`config.mk`:
```
export PLATFORM = asap7
export DESIGN_NAME = conv_line_ctrl
export DESIGN_NICKNAME = d
export VERILOG_FILES = /design/src/rtl/conv_line_ctrl.sv
export SDC_FILE = /design/constraint.sdc
export NUM_CORES = 1
export LEC_CHECK = 0
export BUFFER_PORTS_ARGS = -buffer_cell BUFx2_ASAP7_75t_R
export CAP_MARGIN = 15
export CORE_MARGIN = 1
export CORE_UTILIZATION = 37
export CORNER = BC
export CTS_BUF_LIST = BUFx16f_ASAP7_75t_R
export CTS_CLUSTER_SIZE = 10
export DETAILED_ROUTE_END_ITERATION = 10
export GPL_ROUTABILITY_DRIVEN = 0
export PLACE_DENSITY = 0.66
export SLEW_MARGIN = 20
export SYNTH_ARGS = -nofsm -noshare
export SYNTH_HDL_FRONTEND = slang
export SYNTH_SLANG_ARGS = --single-unit
```
`constraint.sdc`:
```
# times in ps, capacitances in fF
create_clock -name clk -period 212 [get_ports clk]
set_input_delay 42.4 -clock clk [delete_from_list [all_inputs] [get_ports clk]]
set_output_delay 42.4 -clock clk [all_outputs]
set_load 0.5 [all_outputs]
```
`src/rtl/conv_line_ctrl.sv`:
```
// Line-buffer sequencer for the 5-tap BRAM delay in the HDMI convolution path.
// Drives the shared address/strobes and aligns row/column flags with stat_o.
module conv_line_ctrl #(
   parameter int ADDR_W = 11,
   parameter int LAT    = 3
) (
   input  logic              clk,
   input  logic              rst,
   input  logic [2:0]        stat_in,
   output logic [ADDR_W-1:0] bram_addr,
   output logic              bram_en,
   output logic              bram_we,
   output logic [4:0]        row_mask,
   output logic              col_first,
   output logic              col_last,
   output logic [2:0]        stat_o,
   output logic [ADDR_W:0]   line_len,
   output logic              ovf
);

   typedef enum logic [1:0] {
      WAIT_VS,
      WAIT_DE,
      ACTIVE
   } state_e;

   localparam logic [ADDR_W:0]   FULL    = {1'b1, {ADDR_W{1'b0}}};
   localparam logic [ADDR_W-1:0] ROW_MAX = '1;

   state_e            st_q, st_d;
   logic              vs_q;
   logic [ADDR_W:0]   pix_q, pix_d;
   logic [ADDR_W-1:0] row_q, row_d;
   logic [ADDR_W:0]   len_q, len_d;
   logic              ovf_q, ovf_d;
   logic [4:0]        rm_q, rm_d;
   logic [ADDR_W-1:0] addr_q, addr_d;
   logic              en_q, en_d;
   logic [9:0]        pipe_q [LAT];
   logic [9:0]        pipe_d;

   logic              de, vs_rise, start, pixel, cont, over, eol;
   logic              first, last;
   logic [ADDR_W:0]   col;
   logic [ADDR_W-1:0] row_cur;
   logic [4:0]        mask_new;

   assign de      = stat_in[0];
   assign vs_rise = stat_in[2] & ~vs_q;
   assign start   = de & (vs_rise | (st_q == WAIT_DE));
   assign pixel   = de & (start | (st_q == ACTIVE));
   assign cont    = pixel & ~start;
   assign col     = start ? '0 : pix_q;
   // pix_q parks at FULL once the line is too long for the buffer
   assign over    = cont & (pix_q == FULL);
   assign eol     = (st_q == ACTIVE) & ~de;
   assign row_cur = vs_rise ? '0 : row_q;
   assign first   = pixel & (col == '0);
   assign last    = pixel & (len_q != '0) & (col == len_q - 1'b1);

   always_comb begin
      mask_new = '0;
      for (int i = 0; i < 5; i++) begin
         mask_new[i] = (int'(row_cur) >= i);
      end
   end

   always_comb begin
      st_d  = st_q;
      pix_d = pix_q;
      row_d = row_q;
      len_d = len_q;
      ovf_d = ovf_q;
      rm_d  = rm_q;
      if (eol) begin
         len_d = pix_q;
         if (row_q != ROW_MAX) begin
            row_d = row_q + 1'b1;
         end
         st_d = WAIT_DE;
      end
      if (vs_rise) begin
         st_d  = WAIT_DE;
         row_d = '0;
         ovf_d = 1'b0;
         rm_d  = '0;
      end
      if (start) begin
         st_d  = ACTIVE;
         pix_d = {{ADDR_W{1'b0}}, 1'b1};
         rm_d  = mask_new;
      end else if (cont) begin
         if (over) begin
            ovf_d = 1'b1;
         end else begin
            pix_d = pix_q + 1'b1;
         end
      end
   end

   always_comb begin
      addr_d = '0;
      en_d   = 1'b0;
      if (pixel) begin
         addr_d = over ? '1 : col[ADDR_W-1:0];
         en_d   = ~over;
      end
      pipe_d = {stat_in, rm_d, first, last};
   end

   always_ff @(posedge clk) begin
      if (!rst) begin
         st_q   <= WAIT_VS;
         vs_q   <= 1'b0;
         pix_q  <= '0;
         row_q  <= '0;
         len_q  <= '0;
         ovf_q  <= 1'b0;
         rm_q   <= '0;
         addr_q <= '0;
         en_q   <= 1'b0;
         for (int i = 0; i < LAT; i++) begin
            pipe_q[i] <= '0;
         end
      end else begin
         st_q   <= st_d;
         vs_q   <= stat_in[2];
         pix_q  <= pix_d;
         row_q  <= row_d;
         len_q  <= len_d;
         ovf_q  <= ovf_d;
         rm_q   <= rm_d;
         addr_q <= addr_d;
         en_q   <= en_d;
         pipe_q[0] <= pipe_d;
         for (int i = 1; i < LAT; i++) begin
            pipe_q[i] <= pipe_q[i-1];
         end
      end
   end

   assign bram_addr = addr_q;
   assign bram_en   = en_q;
   assign bram_we   = en_q;
   assign line_len  = len_q;
   assign ovf       = ovf_q;
   assign {stat_o, row_mask, col_first, col_last} = pipe_q[LAT-1];

endmodule

```
# [After elaboration in Yosys (flattened, before gate mapping)]
# Memories as Yosys holds them, arrays and structs flattened.
# Cells that the tools add are included.
[classes] add_sub_neg=3 n_lt_le_gt_ge=4 n_eq_ne=6 n_mux=20 n_bitwise=19 n_reduce_logical=11
[ops] op="$mux W10" n=3
[ops] op="$ge A11 B2 Y1 const B" n=2
[ops] op="$mux W11" n=2
[ops] op="$add A12 B1 Y12 const B" n=1
[ops] op="$eq A12 B12 Y1" n=1
[ops] op="$eq A12 B12 Y1 const B" n=1
[ops] op="$logic_not A12 Y1" n=1
[ops] op="$mux W12" n=1
[ops] op="$reduce_bool A12 Y1" n=1
[ops] op="$sub A12 B1 Y12 const B" n=1
[ops] op="$add A11 B1 Y11 const B" n=1
[ops] op="$ge A11 B1 Y1 const B" n=1
[ops] op="$ge A11 B3 Y1 const B" n=1
[ops] op="$ne A11 B11 Y1 const B" n=1
[ops] op="$mux W5" n=2
[ops] op="$and A1 B1 Y1" n=9
[ops] op="$mux W1" n=9
[ops] op="$reduce_and A2 Y1" n=4
[ops] op="$mux W2" n=3
[ops] op="$not A1 Y1" n=5
[ops] op="$or A1 B1 Y1" n=5
[ops] op="$reduce_bool A2 Y1" n=2
[ops] op="$reduce_or A2 Y1" n=2
[ops] op="$reduce_bool A3 Y1" n=1
[ops] op="3 further kinds" n=3
[totals] regBits=56 mem_bits_rw=30 in_bits=5 out_inout_bits=36 wordCells=75 mem_count=1
[mem_list] name="pipe_q" words=3 width=10 read_ports=3 rd_ports_with_merged_regs=0 write_ports=3 line="39" source="logic [9:0] pipe_q [LAT];"

# [Logic depth before layout (Yosys ltp)]
# Gate-level depths: netlist (run 1).
[depth] depth_word=11 mapped_depth=9 ltp_nobuf=7

# [Least setup slack after synthesis (run 1)]
# OpenSTA, ideal clock, no wires.
[synth_path] kind="register to register" start="mem pipe_q[0][9]" end="reg pix_q[10]" setup_ps=15.0 arrival_ps=223.8 required_ps=197.0 path_slack_ps=-26.8 stages_incl_launch_ff=8 path_buffers=0 period_less_slack_ps=238.8 path_cell_list="DFFHQNx1 > AND2x4 > OR4x2 > OR5x1 > OR3x2 > OR2x6 > XOR2x2 > AND2x2"
[synth_lines] element="start, declared" line="39"
[synth_lines] element="end signal, assigned" line="128" source="pix_q <= pix_d;"
[synth_lines] element="end, declared" line="32" source="logic [ADDR_W:0] pix_q, pix_d;"

==> key figures, run 1 <==
Outcome
  • Status: finished with violations
  • Violated checks: negative setup slack

Clock network
  • CTS root buf: BUFx16f
  • Clock latency on the worst-skew pair: between 30 and 40 ps
  • CTS H-Tree Depth: 3
  • Resize count post-CTS: 0
  • Clk sinks: 80
  • CTS max path bufs: 2
  • CTS hold repair buffers: 0
  • Total CTS buffers: 9
  • Clk pin slew, worst setup/hold paths: 9 ps
  • CTS tree: done

Setup path
  • Max stage delay on crit path: about 40 ps
  • Crit. End Element: flip-flop
  • CP delay by family, top: simple AND/OR/NAND/NOR gates
  • CP max-delay cell: DFFHQNx1
  • WP buf/inv: 0
  • CP Data Arrival Time: between 200 and 250 ps
  • Startpoint types: flip-flop
  • CP Cell Sequence: AND2x4 -> OR4x2 -> OR5x1 -> OR3x2 -> OR2x6 -> XOR2x2 -> AND2x2
  • CP required: 239 ps
  • Crit-path max FO: 4
  • Setup CP Type: reg2reg

Logic synthesis
  • Synth top area share: 0.4387
  • Synth Register Bits: 80
  • Cells after Synth: between 400 and 500
  • Avg Inst Size Synth: approximately 0.13 sq um
  • Ys flop type: DFFHQNx1
  • Cell variety after synth: 34
  • Syn_nets: around 420
  • Most area-consuming cells after synthesis: DFFHQNx1 44%, AND2x2 6.1%, INVx1 5.4%
  • Synth top cells by count: 80 x DFFHQNx1, 66 x INVx1, 37 x AND2x2, 27 x BUFx2, 27 x NAND2x1
  • Sequential fraction of the synthesis area: 0.4387
  • Syn Std Cell Area: 53.17 sq um
  • Ys Warns: 2
  • Area leader, netlist: DFFHQNx1
  • Asr flop ratio synth: 0
  • Count leader, synth: DFFHQNx1

Timing
  • Fin crit share: 1.033
  • Worst-Margin Slew: about 74 ps
  • Fin. Hold Viols: 0
  • RSZ-0062 raised after global routing: yes
  • Clk_skew: roughly 3.9 ps
  • Fmax: 4566 MHz
  • Max-slew headroom: 0.7691
  • Final Setup Violations: 2
  • Fin Setup TNS: -7.049 ps
  • Crit path time final: between 200 and 250 ps
  • Max-slew violation count: 0
  • Final WS setup: -7.008 ps

Die
  • Starting Density: 0.3750
  • Die width: around 14 um
  • Core box area: 141.8 sq um
  • Die Y: 13.99 um
  • Total die area: a little under 200 sq um
  • Row Count: 44
  • Ports: roughly 40

Global route
  • Total track usage: 0.05614
  • Pin count of the biggest net entering global routing: 43
  • Vias in the first global route: ~3.1k
  • Gr ovfl total: 0
  • First-pass GRT wire length: between 1000 and 1500 um

Hold path
  • Worst hold path class: in2reg

Finish
  • Core Util, Final: 0.4592
  • Final nets: ~490
  • Share of cells above drive strength 1: 0.4415
  • Non-Filler Instances: approximately 580
  • Synth-to-Final Area Change: 22.43%
  • Ant. Diodes: 0
  • Cell area after layout: ~65 sq um

Routing
  • Total iterations of the first detailed-routing run: 4
  • Iter 0 DRT Violations: 55
  • Number of remaining DRC errors: 0
  • Post-DRT Antenna Nets: 0
  • WL/cell: 1.487 um
  • DR vias/cell: approximately 6
  • WL final: 855 um
  • DR vias: roughly 3.4k

Place
  • Number of port buffers: 40
  • HPWL Detailed: between 600 and 700 um
  • Setup WS pre-CTS: -27.36 ps
  • Area after DPL: about 61 sq um
  • Post-Place Cells: between 500 and 600

Power
  • PwrDens: ~24000 nW/um^2
  • Peak VDD IR: between 6000 and 7000 uV
  • Pleak: ~47 nW

Flow run
  • Number of max-cap violations: 0
==> what timing repair did <==
action                                  4_1_cts  5_1_grt
pin swaps                                     1        0
hold endpoints to repair                      0        0
endpoints found under the setup margin        2        3
setup buffers                                 0        0
==> worst paths after layout <==
check	from	endpoint	slack (ps)	cells past startpoint
worst max-delay path	pipe_q[0][9]	pix_q[10]	-7	7
worst min-delay path	stat_in[1]	pipe_q[0][8]	18	2
worst max register to register	pipe_q[0][9]	pix_q[10]	-7	7
worst min register to register	pipe_q[0][11]	pipe_q[0][21]	40	2
==> through the flow <==
step,total power (W),hold WS (ps)
2_1_floorplan,0.0007502,38.95
3_3_place_gp,0.0007806,40.27
3_5_place_dp,0.0007817,40.20
4_1_cts,0.001539,16.59
5_1_grt,0.001563,16.02
6_report,0.001532,17.52
==> report_power, final <==
group	total [W]	switching (W)	internal [W]	leakage [nW]
Sequential	0.000600	0.00000914	0.000591	13.2
Clock	0.000765	0.000247	0.000517	4.04
Combinational	0.000167	0.0000763	0.0000906	29.7
==> flip-flops by register name, summed over array words and instances (netlist names) <==
register	flops
row_q	11
ovf	1
rm_q	4
st_q	2
bram_addr	11
line_len	12
bram_en	1
pix_q	12
pipe_q	26
==> cells in the final DEF (no fill, tap or decap), types with 8 or more instances in the layout <==
cell type | synthesis | final
AND2x2 | 37 | 37
AND3x1 | 21 | 20
AO21x1 | 12 | 12
AOI21x1 | 12 | 12
BUFx16f | 0 | 12
BUFx2 | 27 | 40
BUFx3 | 4 | 50
DFFHQNx1 | 80 | 79
INVx1 | 66 | 66
NAND2x1 | 27 | 27
NOR2x1 | 13 | 13
OA211x2 | 18 | 18
OA21x2 | 13 | 13
OAI21x1 | 9 | 9
OR2x2 | 8 | 8
OR3x1 | 14 | 13
XNOR2x2 | 12 | 12
XOR2x2 | 8 | 8
==> final cells by class <==
cell class	count	area, sq um
clock buffers	12	3.849
clock inverters	4	0.2333
fillers	671	76.68
inverters	66	2.901
multi-input cells	234	24.77
flip-flops and latches	80	23.34
well taps	88	2.566
repair buffers	91	7.436
==> layer usage <==
layer / part of all wire / GRT usage / up-vias / wire length (um)
M7: 0 / 0 / - / 0
M6: 0 / 0 / 0 / 0
M5: 0.030 / 0.02154 / 0 / 26
M4: 0.071 / 0.02002 / 28 / 61
M3: 0.46 / 0.1074 / 110 / 395
M2: 0.44 / 0.1255 / 1784 / 372
M1: - / - / 1448 / -
==> worst reg2reg max path, stage by stage, from the launching register on <==
cell	delay (ps)
DFFHQNx1	39
AND2x4	18
OR4x2	36
OR5x1	32
OR3x2	27
OR2x6	21
XOR2x2	23
AND2x2	14
==> cells by family after synthesis <==
| group | synth area share |
|---|---|
| buffers and inverters | 0.09789 |
| flip-flops | 0.4387 |
| AO/OA/AOI/OAI | 0.1505 |
| XOR/XNOR | 0.06361 |
| AND/OR/NAND/NOR | 0.2492 |
Note: power is estimated with default switching activity, not from simulation.
==> run 2: changes to the inputs <==
--- a/config.mk
+++ b/config.mk
@@ -10,7 +10,7 @@
 export CORE_MARGIN = 1
 export CORE_UTILIZATION = 37
 export CORNER = BC
-export CTS_BUF_LIST = BUFx16f_ASAP7_75t_R
+export CTS_BUF_LIST = BUFx4_ASAP7_75t_R
 export CTS_CLUSTER_SIZE = 10
 export DETAILED_ROUTE_END_ITERATION = 10
 export GPL_ROUTABILITY_DRIVEN = 0
==> key figures, run 2 (synthesized netlist as in run 1, its figures left out) <==
Setup path
  • Max stage delay on crit path: 42 ps (+3 ps)
  • Setup CP Type: reg2reg
  • CP Cell Sequence: AND2x4 -> OR4x2 -> OR5x1 -> OR3x2 -> OR2x6 -> XOR2x2 -> AND2x2
  • Worst setup startpoint: pipe_q[0][9]
  • Startpoint types: flip-flop
  • CP max-delay cell: DFFHQNx1
  • Launch point of the worst reg-to-reg path: pipe_q[0][9]
  • Crit-path max FO: 4 (unchanged)
  • CP required: 252 ps (+13 ps)
  • R2R cell count: 7 (unchanged)
  • Crit. End Element: flip-flop
  • R2R setup slack: -6 ps (about the same)
  • R2R Path End: pix_q[10]
  • CP Data Arrival Time: 258 ps (+13 ps)

Hold path
  • Worst hold path class: in2reg
  • Hold Path End: pipe_q[0][8]
  • Hold path start: stat_in[1]
  • Min-Delay Path Depth: 2 (unchanged)

Routing
  • Post-DRT Antenna Nets: 0 (unchanged)
  • WL/cell: 1.464 um (-1.5%)
  • DR vias/cell: 5.809 (-0.89%)
  • Iter 0 DRT Violations: 51 (-7.3%)
  • Routed wire length on M4: 65 um (+6.6%)
  • M2 WL: 367 um (-1.3%)
  • M3 wire length: 384 um (-2.8%)
  • WL final: 842 um (-1.5%)
  • Number of remaining DRC errors: 0 (unchanged)
  • DR vias: 3340 (-0.89%)
  • Total iterations of the first detailed-routing run: 4 (unchanged)

Clock network
  • CTS root buf: BUFx4
  • Resize count post-CTS: 0 (unchanged)
  • CTS H-Tree Depth: 3 (unchanged)
  • Setup Fix Bufs, Post-CTS: 0 (unchanged)
  • CTS hold repair buffers: 0 (unchanged)
  • CTS max path bufs: 2 (unchanged)
  • Clk pin slew, worst setup/hold paths: 18 ps (+9 ps)
  • Clock latency on the worst-skew pair: 48 ps (+10 ps)
  • CTS tree: done
  • Clk sinks: 80 (unchanged)
  • Total CTS buffers: 9 (unchanged)

Timing
  • Max-slew violation count: 0 (unchanged)
  • Final WS setup: -6.351 ps (+0.6562 ps)
  • Max-slew headroom: 0.7690 (about the same)
  • Fin Setup TNS: -6.351 ps (+0.6982 ps)
  • Worst-Margin Slew: 73.92 ps (+0.02592 ps)
  • Fin. Hold Viols: 0 (unchanged)
  • Clk_skew: 3.233 ps (-0.7076 ps)
  • Fin crit share: 1.030 (-0.003095)
  • Final Setup Violations: 1 (-1)
  • Fmax: 4580 MHz (+0.30%)
  • RSZ-0062 raised after global routing: yes
  • Crit path time final: 218.4 ps (-0.6562 ps)

Die
  • Die width: 13.99 um (unchanged)
  • Total die area: 195.6 sq um (unchanged)
  • Starting Density: 0.3750 (unchanged)
  • Core box area: 141.8 sq um (unchanged)
  • Die Y: 13.99 um (unchanged)
  • Row Count: 44 (unchanged)
  • Ports: 41 (unchanged)

Global route
  • Vias in the first global route: 3108 (-0.22%)
  • Total track usage: 0.05524 (-0.0009003)
  • Gr ovfl total: 0 (unchanged)
  • Pin count of the biggest net entering global routing: 43 (unchanged)
  • First-pass GRT wire length: 1402 um (-1.3%)

Place
  • Number of port buffers: 40 (unchanged)
  • HPWL Detailed: 655.5 um (unchanged)
  • Post-Place Cells: 559 (unchanged)

Outcome
  • Status: finished with violations
  • Violated checks: negative setup slack

Finish
  • Max reg flops: 26 (unchanged)
  • Most frequent cells in the layout: 79 x DFFHQNx1, 65 x INVx1, 50 x BUFx3, 40 x BUFx2, 37 x AND2x2
  • Final nets: 487 (unchanged)
  • Ant. Diodes: 0 (unchanged)
  • Non-Filler Instances: 575 (unchanged)
  • Share of cells above drive strength 1: 0.4435 (+0.002053)
  • Top reg by flops: pipe_q
  • Synth-to-Final Area Change: 17.52%
  • Fillers: 694 (+3.4%)
  • Commonest non-fill, non-tap cell in the layout: DFFHQNx1

Power
  • Total power: 0.001087 W (-29%)
  • Comb power frac: 0.153 (+0.044)
  • Sequential Power Share: 0.545 (+0.153)
  • PwrDens: 17390 nW/um^2 (-26%)
  • Peak VDD IR: 4335 uV (-31%)
  • Switching Power: 0.0002857 W (-14%)
  • Clock power frac: 0.301 (-0.198)
  • Pleak: 43.98 nW (-6.3%)
  • Switching Fraction: 0.2629 (+0.04572)
  • Internal Power: 0.0008008 W (-33%)

Flow run
  • Number of max-cap violations: 0 (unchanged)
## run 2: cell count changes in the layout (fill, tap and decap cells not counted)
cell and change:
BUFx4 +10, BUFx16f -12, INVx1 -1, INVx4 +3
## run 2: stage by stage
stage	instance area [sq um]	utilization	hold slack, ps	setup slack [ps]
floorplan	53.39	-	38.95	-19.49
global placement	61.02	0.4304	40.27	-25.66
detailed placement	61.02	0.4304	40.20	-27.36
CTS	62.49	0.4408	4.093	-6.253
global route	62.49	0.4408	1.348	-10.78
finish	62.49	0.4408	4.912	-6.351
## run 2: power by group through the flow
stage / clock network (W) / registers, W / logic, W
floorplan: 0 / 0.000614 / 0.000136
global placement: 0 / 0.000614 / 0.000166
detailed placement: 0 / 0.000614 / 0.000167
CTS: 0.000333 / 0.000593 / 0.000168
global route: 0.000349 / 0.000593 / 0.000174
finish: 0.000327 / 0.000593 / 0.000167
## run 2: layout make-up
cell class,count,area [sq um],area share
multi-input cells,234,24.77,0.3964
clock inverters,6,0.4520,0.007233
repair buffers,91,7.436,0.1190
well taps,88,2.566,0.04106
inverters,66,2.901,0.04643
clock buffers,10,1.021,0.01633
flip-flops and latches,80,23.34,0.3735
## run 2: worst max-delay path by stage
stage          depth (start not counted)   endpoint
2_1_floorplan                          7  pix_q[10]
4_1_cts                                7  pix_q[10]
3_5_place_dp                           8  pix_q[10]
6_report                               7  pix_q[10]
3_3_place_gp                           8  pix_q[10]
5_1_grt                                7  pix_q[10]
## run 2: layer usage
| layer | global-route usage | vias to the layer above | part of all wire |
|---|---|---|---|
| M5 | 0.01962 | 0 | 0.029 |
| M6 | 0 | 0 | 0 |
| M4 | 0.02124 | 25 | 0.077 |
| M7 | 0 | - | 0 |
| M2 | 0.1255 | 1750 | 0.44 |
| M3 | 0.1040 | 117 | 0.46 |
| M1 | - | 1448 | - |
## run 2: critical path, delay by kind of cell, from the launching register on
kind          cells  cell delay [ps]
xor+xnor          1               23
flops             1               42
simple gates      6              146
==> run 3: changes to the inputs <==
--- a/config.mk
+++ b/config.mk
@@ -5,6 +5,7 @@
 export SDC_FILE = /design/constraint.sdc
 export NUM_CORES = 1
 export LEC_CHECK = 0
+export ABC_AREA = 1
 export BUFFER_PORTS_ARGS = -buffer_cell BUFx2_ASAP7_75t_R
 export CAP_MARGIN = 15
 export CORE_MARGIN = 1
==> key figures, run 3 <==
Timing
  • Final Setup Violations: 0 (-1)
  • Fmax: 5019 MHz (+9.6%)
  • Fin crit share: 0.9398 (-0.09013)
  • Fin Setup TNS: 0 ps (+6.351 ps)
  • Max-slew headroom: 0.7984 (+0.02942)
  • Crit path time final: 199.2 ps (-19.11 ps)
  • Worst-Margin Slew: 64.51 ps (-9.413 ps)
  • Clk_skew: 4.386 ps (+1.153 ps)
  • RSZ-0062 raised after global routing: no
  • Max-slew violation count: 0 (unchanged)
  • Fin. Hold Viols: 0 (unchanged)

Finish
  • Max reg flops: 26 (unchanged)
  • Register area: 23.33 sq um (about the same)
  • Share of cells above drive strength 1: 0.3586 (-0.08497)
  • Final nets: 502 (+3.1%)
  • Fillers: 744 (+7.2%)
  • Core Util, Final: 0.4334 (-0.007383)
  • Multi-input logic area: 27.32 sq um (+10%)
  • Commonest non-fill, non-tap cell in the layout: DFFHQNx1
  • Synth-to-Final Area Change: 15.53%
  • Most frequent cells in the layout: 80 x DFFHQNx1, 67 x INVx1, 56 x NOR2x1, 43 x OA21x2, 41 x BUFx2
  • Non-Filler Instances: 592 (+3.0%)
  • Ant. Diodes: 0 (unchanged)
  • Top reg by flops: pipe_q
  • Cell area after layout: 64.55 sq um (+3.3%)

Routing
  • Routed wire length on M4: 55 um (-15%)
  • Iter 0 DRT Violations: 64 (+25%)
  • DR vias: 3489 (+4.5%)
  • DR vias/cell: 5.894 (+1.5%)
  • Number of remaining DRC errors: 0 (unchanged)
  • Total iterations of the first detailed-routing run: 3 (-1)
  • Post-DRT Antenna Nets: 0 (unchanged)
  • WL final: 930 um (+10%)
  • WL/cell: 1.571 um (+7.3%)
  • M2 WL: 381 um (+3.8%)
  • M3 wire length: 463 um (+21%)

Logic synthesis
  • Ys flop type: DFFHQNx1
  • Synth top cells by count: 80 x DFFHQNx1, 67 x INVx1, 56 x NOR2x1, 43 x OA21x2, 36 x NAND2x1
  • Asr flop ratio synth: 0 (unchanged)
  • Synth top area share: 0.4175 (-0.02118)
  • Ys Warns: 2 (unchanged)
  • Sequential fraction of the synthesis area: 0.4175 (-0.02118)
  • Count leader, synth: DFFHQNx1
  • Syn_nets: 442 (+6.3%)
  • Cell variety after synth: 30 (-12%)
  • Synth Register Bits: 80 (unchanged)
  • Avg Inst Size Synth: 0.1279 sq um (-1.2%)
  • Syn Std Cell Area: 55.87 sq um (+5.1%)
  • Area leader, netlist: DFFHQNx1
  • Cells after Synth: 437 (+6.3%)
  • Most area-consuming cells after synthesis: DFFHQNx1 42%, NOR2x1 8.8%, OA21x2 7.9%

Power
  • Peak VDD IR: 3896 uV (-10%)
  • PwrDens: 17830 nW/um^2 (+2.6%)
  • Total power: 0.001151 W (+5.9%)
  • Pleak: 42.21 nW (-4.0%)

Place
  • Post-Place Cells: 575 (+2.9%)
  • Area after DPL: 62.48 sq um (+2.4%)
  • HPWL Detailed: 734.7 um (+12%)
  • Number of port buffers: 40 (unchanged)

Clock network
  • Clock latency on the worst-skew pair: 49 ps (about the same)
  • Resize count post-CTS: 0 (unchanged)
  • CTS max path bufs: 2 (unchanged)
  • Clk sinks: 80 (unchanged)
  • Clk pin slew, worst setup/hold paths: 22 ps (+4 ps)
  • Total CTS buffers: 9 (unchanged)
  • CTS tree: done
  • CTS root buf: BUFx4
  • CTS H-Tree Depth: 3 (unchanged)

Hold path
  • Worst hold path class: in2reg
  • Min-Delay Path Depth: 2 (unchanged)
  • Hold Path End: pipe_q[0][9]
  • Hold path start: stat_in[2]

Global route
  • First-pass GRT wire length: 1541 um (+9.9%)
  • Vias in the first global route: 3353 (+7.9%)
  • Gr ovfl total: 0 (unchanged)
  • Total track usage: 0.05820 (+0.002962)
  • Pin count of the biggest net entering global routing: 22 (-49%)

Setup path
  • R2R cell count: 7 (unchanged)
  • CP required: 252 ps (about the same)
  • Crit. End Element: flip-flop
  • Launch point of the worst reg-to-reg path: row_q[0]
  • Startpoint types: flip-flop
  • R2R Path End: row_q[6]
  • Setup CP Type: reg2reg
  • Crit-path max FO: 9 (+5)
  • CP Data Arrival Time: 239 ps (-20 ps)
  • R2R setup slack: 13 ps (+19 ps)

Die
  • Total die area: 204.1 sq um (+4.4%)
  • Die Y: 14.29 um (+2.2%)
  • Die width: 14.29 um (+2.2%)
  • Ports: 41 (unchanged)
  • Starting Density: 0.3751 (about the same)
  • Row Count: 45 (+2.3%)
  • Core box area: 148.9 sq um (+5.0%)

Outcome
  • Status: finished clean

Flow run
  • Number of max-cap violations: 0 (unchanged)
run 3: changes by cell type after synthesis, moves of 11 or more:
cell / change
AND2x2: -22
OR3x1: -12
XNOR2x2: -12
OA21x2: +30
NOR2x1: +43
XOR2x2: +11
OA211x2: -16
run 3: logic make-up after synthesis:
group,count (synthesis),share of synthesized area
buf+inv,97,0.09342
simple gates,150,0.2604
xor+xnor,19,0.05454
flops,80,0.4175
compound gates,91,0.1741
run 3: where the power goes:
group | internal, W | total (W) | switching, W | leakage (nW)
Combinational | 0.000101 | 0.000204 | 0.000103 | 27.9
Sequential | 0.000582 | 0.000592 | 0.00000980 | 13.1
Clock | 0.000126 | 0.000355 | 0.000229 | 1.20
Total | 0.000809 | 0.00115 | 0.000342 | 42.2
run 3: critical path, stage by stage (launching register included):
cell      delay, ps
DFFHQNx1         47
NOR2x1           15
AND5x1           29
AND4x1           27
AOI21x1          27
NAND2x1          23
NAND2x1          10
AOI21x1          10
run 3: per-layer routing:
layer / vias to the layer above / GRT usage / part of all wire
M5: 0 / 0.02571 / 0.031
M2: 1843 / 0.1257 / 0.41
M3: 121 / 0.1157 / 0.50
M6: 0 / 0 / 0
M1: 1493 / - / -
M7: - / 0 / 0
M4: 32 / 0.01625 / 0.059
run 3: layout make-up:
class / instances / share of cell area
clock buffers: 9 / 0.01423
clock inverters: 7 / 0.01672
inverters: 72 / 0.04992
multi-input cells: 260 / 0.4233
flip-flops and latches: 80 / 0.3614
well taps: 90 / 0.04066
repair buffers: 74 / 0.09374
run 3: timing repair:
| item | in CTS | in global routing |
|---|---|---|
| setup buffers | 0 | 0 |
| hold buffers | 0 | 1 |
| endpoints found under the hold margin | 0 | 1 |
run 3: how the worst max path moves through the flow:
stage	from	end	slack, ps	cells after the start
global placement	stat_in[2]	pipe_q[0][0]	10	11
CTS	row_q[0]	row_q[6]	12	7
global route	row_q[0]	row_q[6]	5	7
finish	row_q[0]	row_q[6]	13	7
detailed placement	stat_in[2]	pipe_q[0][0]	9	11
floorplan	line_len[1]	pipe_q[0][0]	11	8
run 3: through the flow:
stage	setup slack, ps	hold slack [ps]
final	12.76	7.239
after global routing	4.880	4.439
after CTS	12.03	1.514
after detailed placement	8.521	33.06
after global placement	9.837	32.92
after floorplan	10.52	32.84
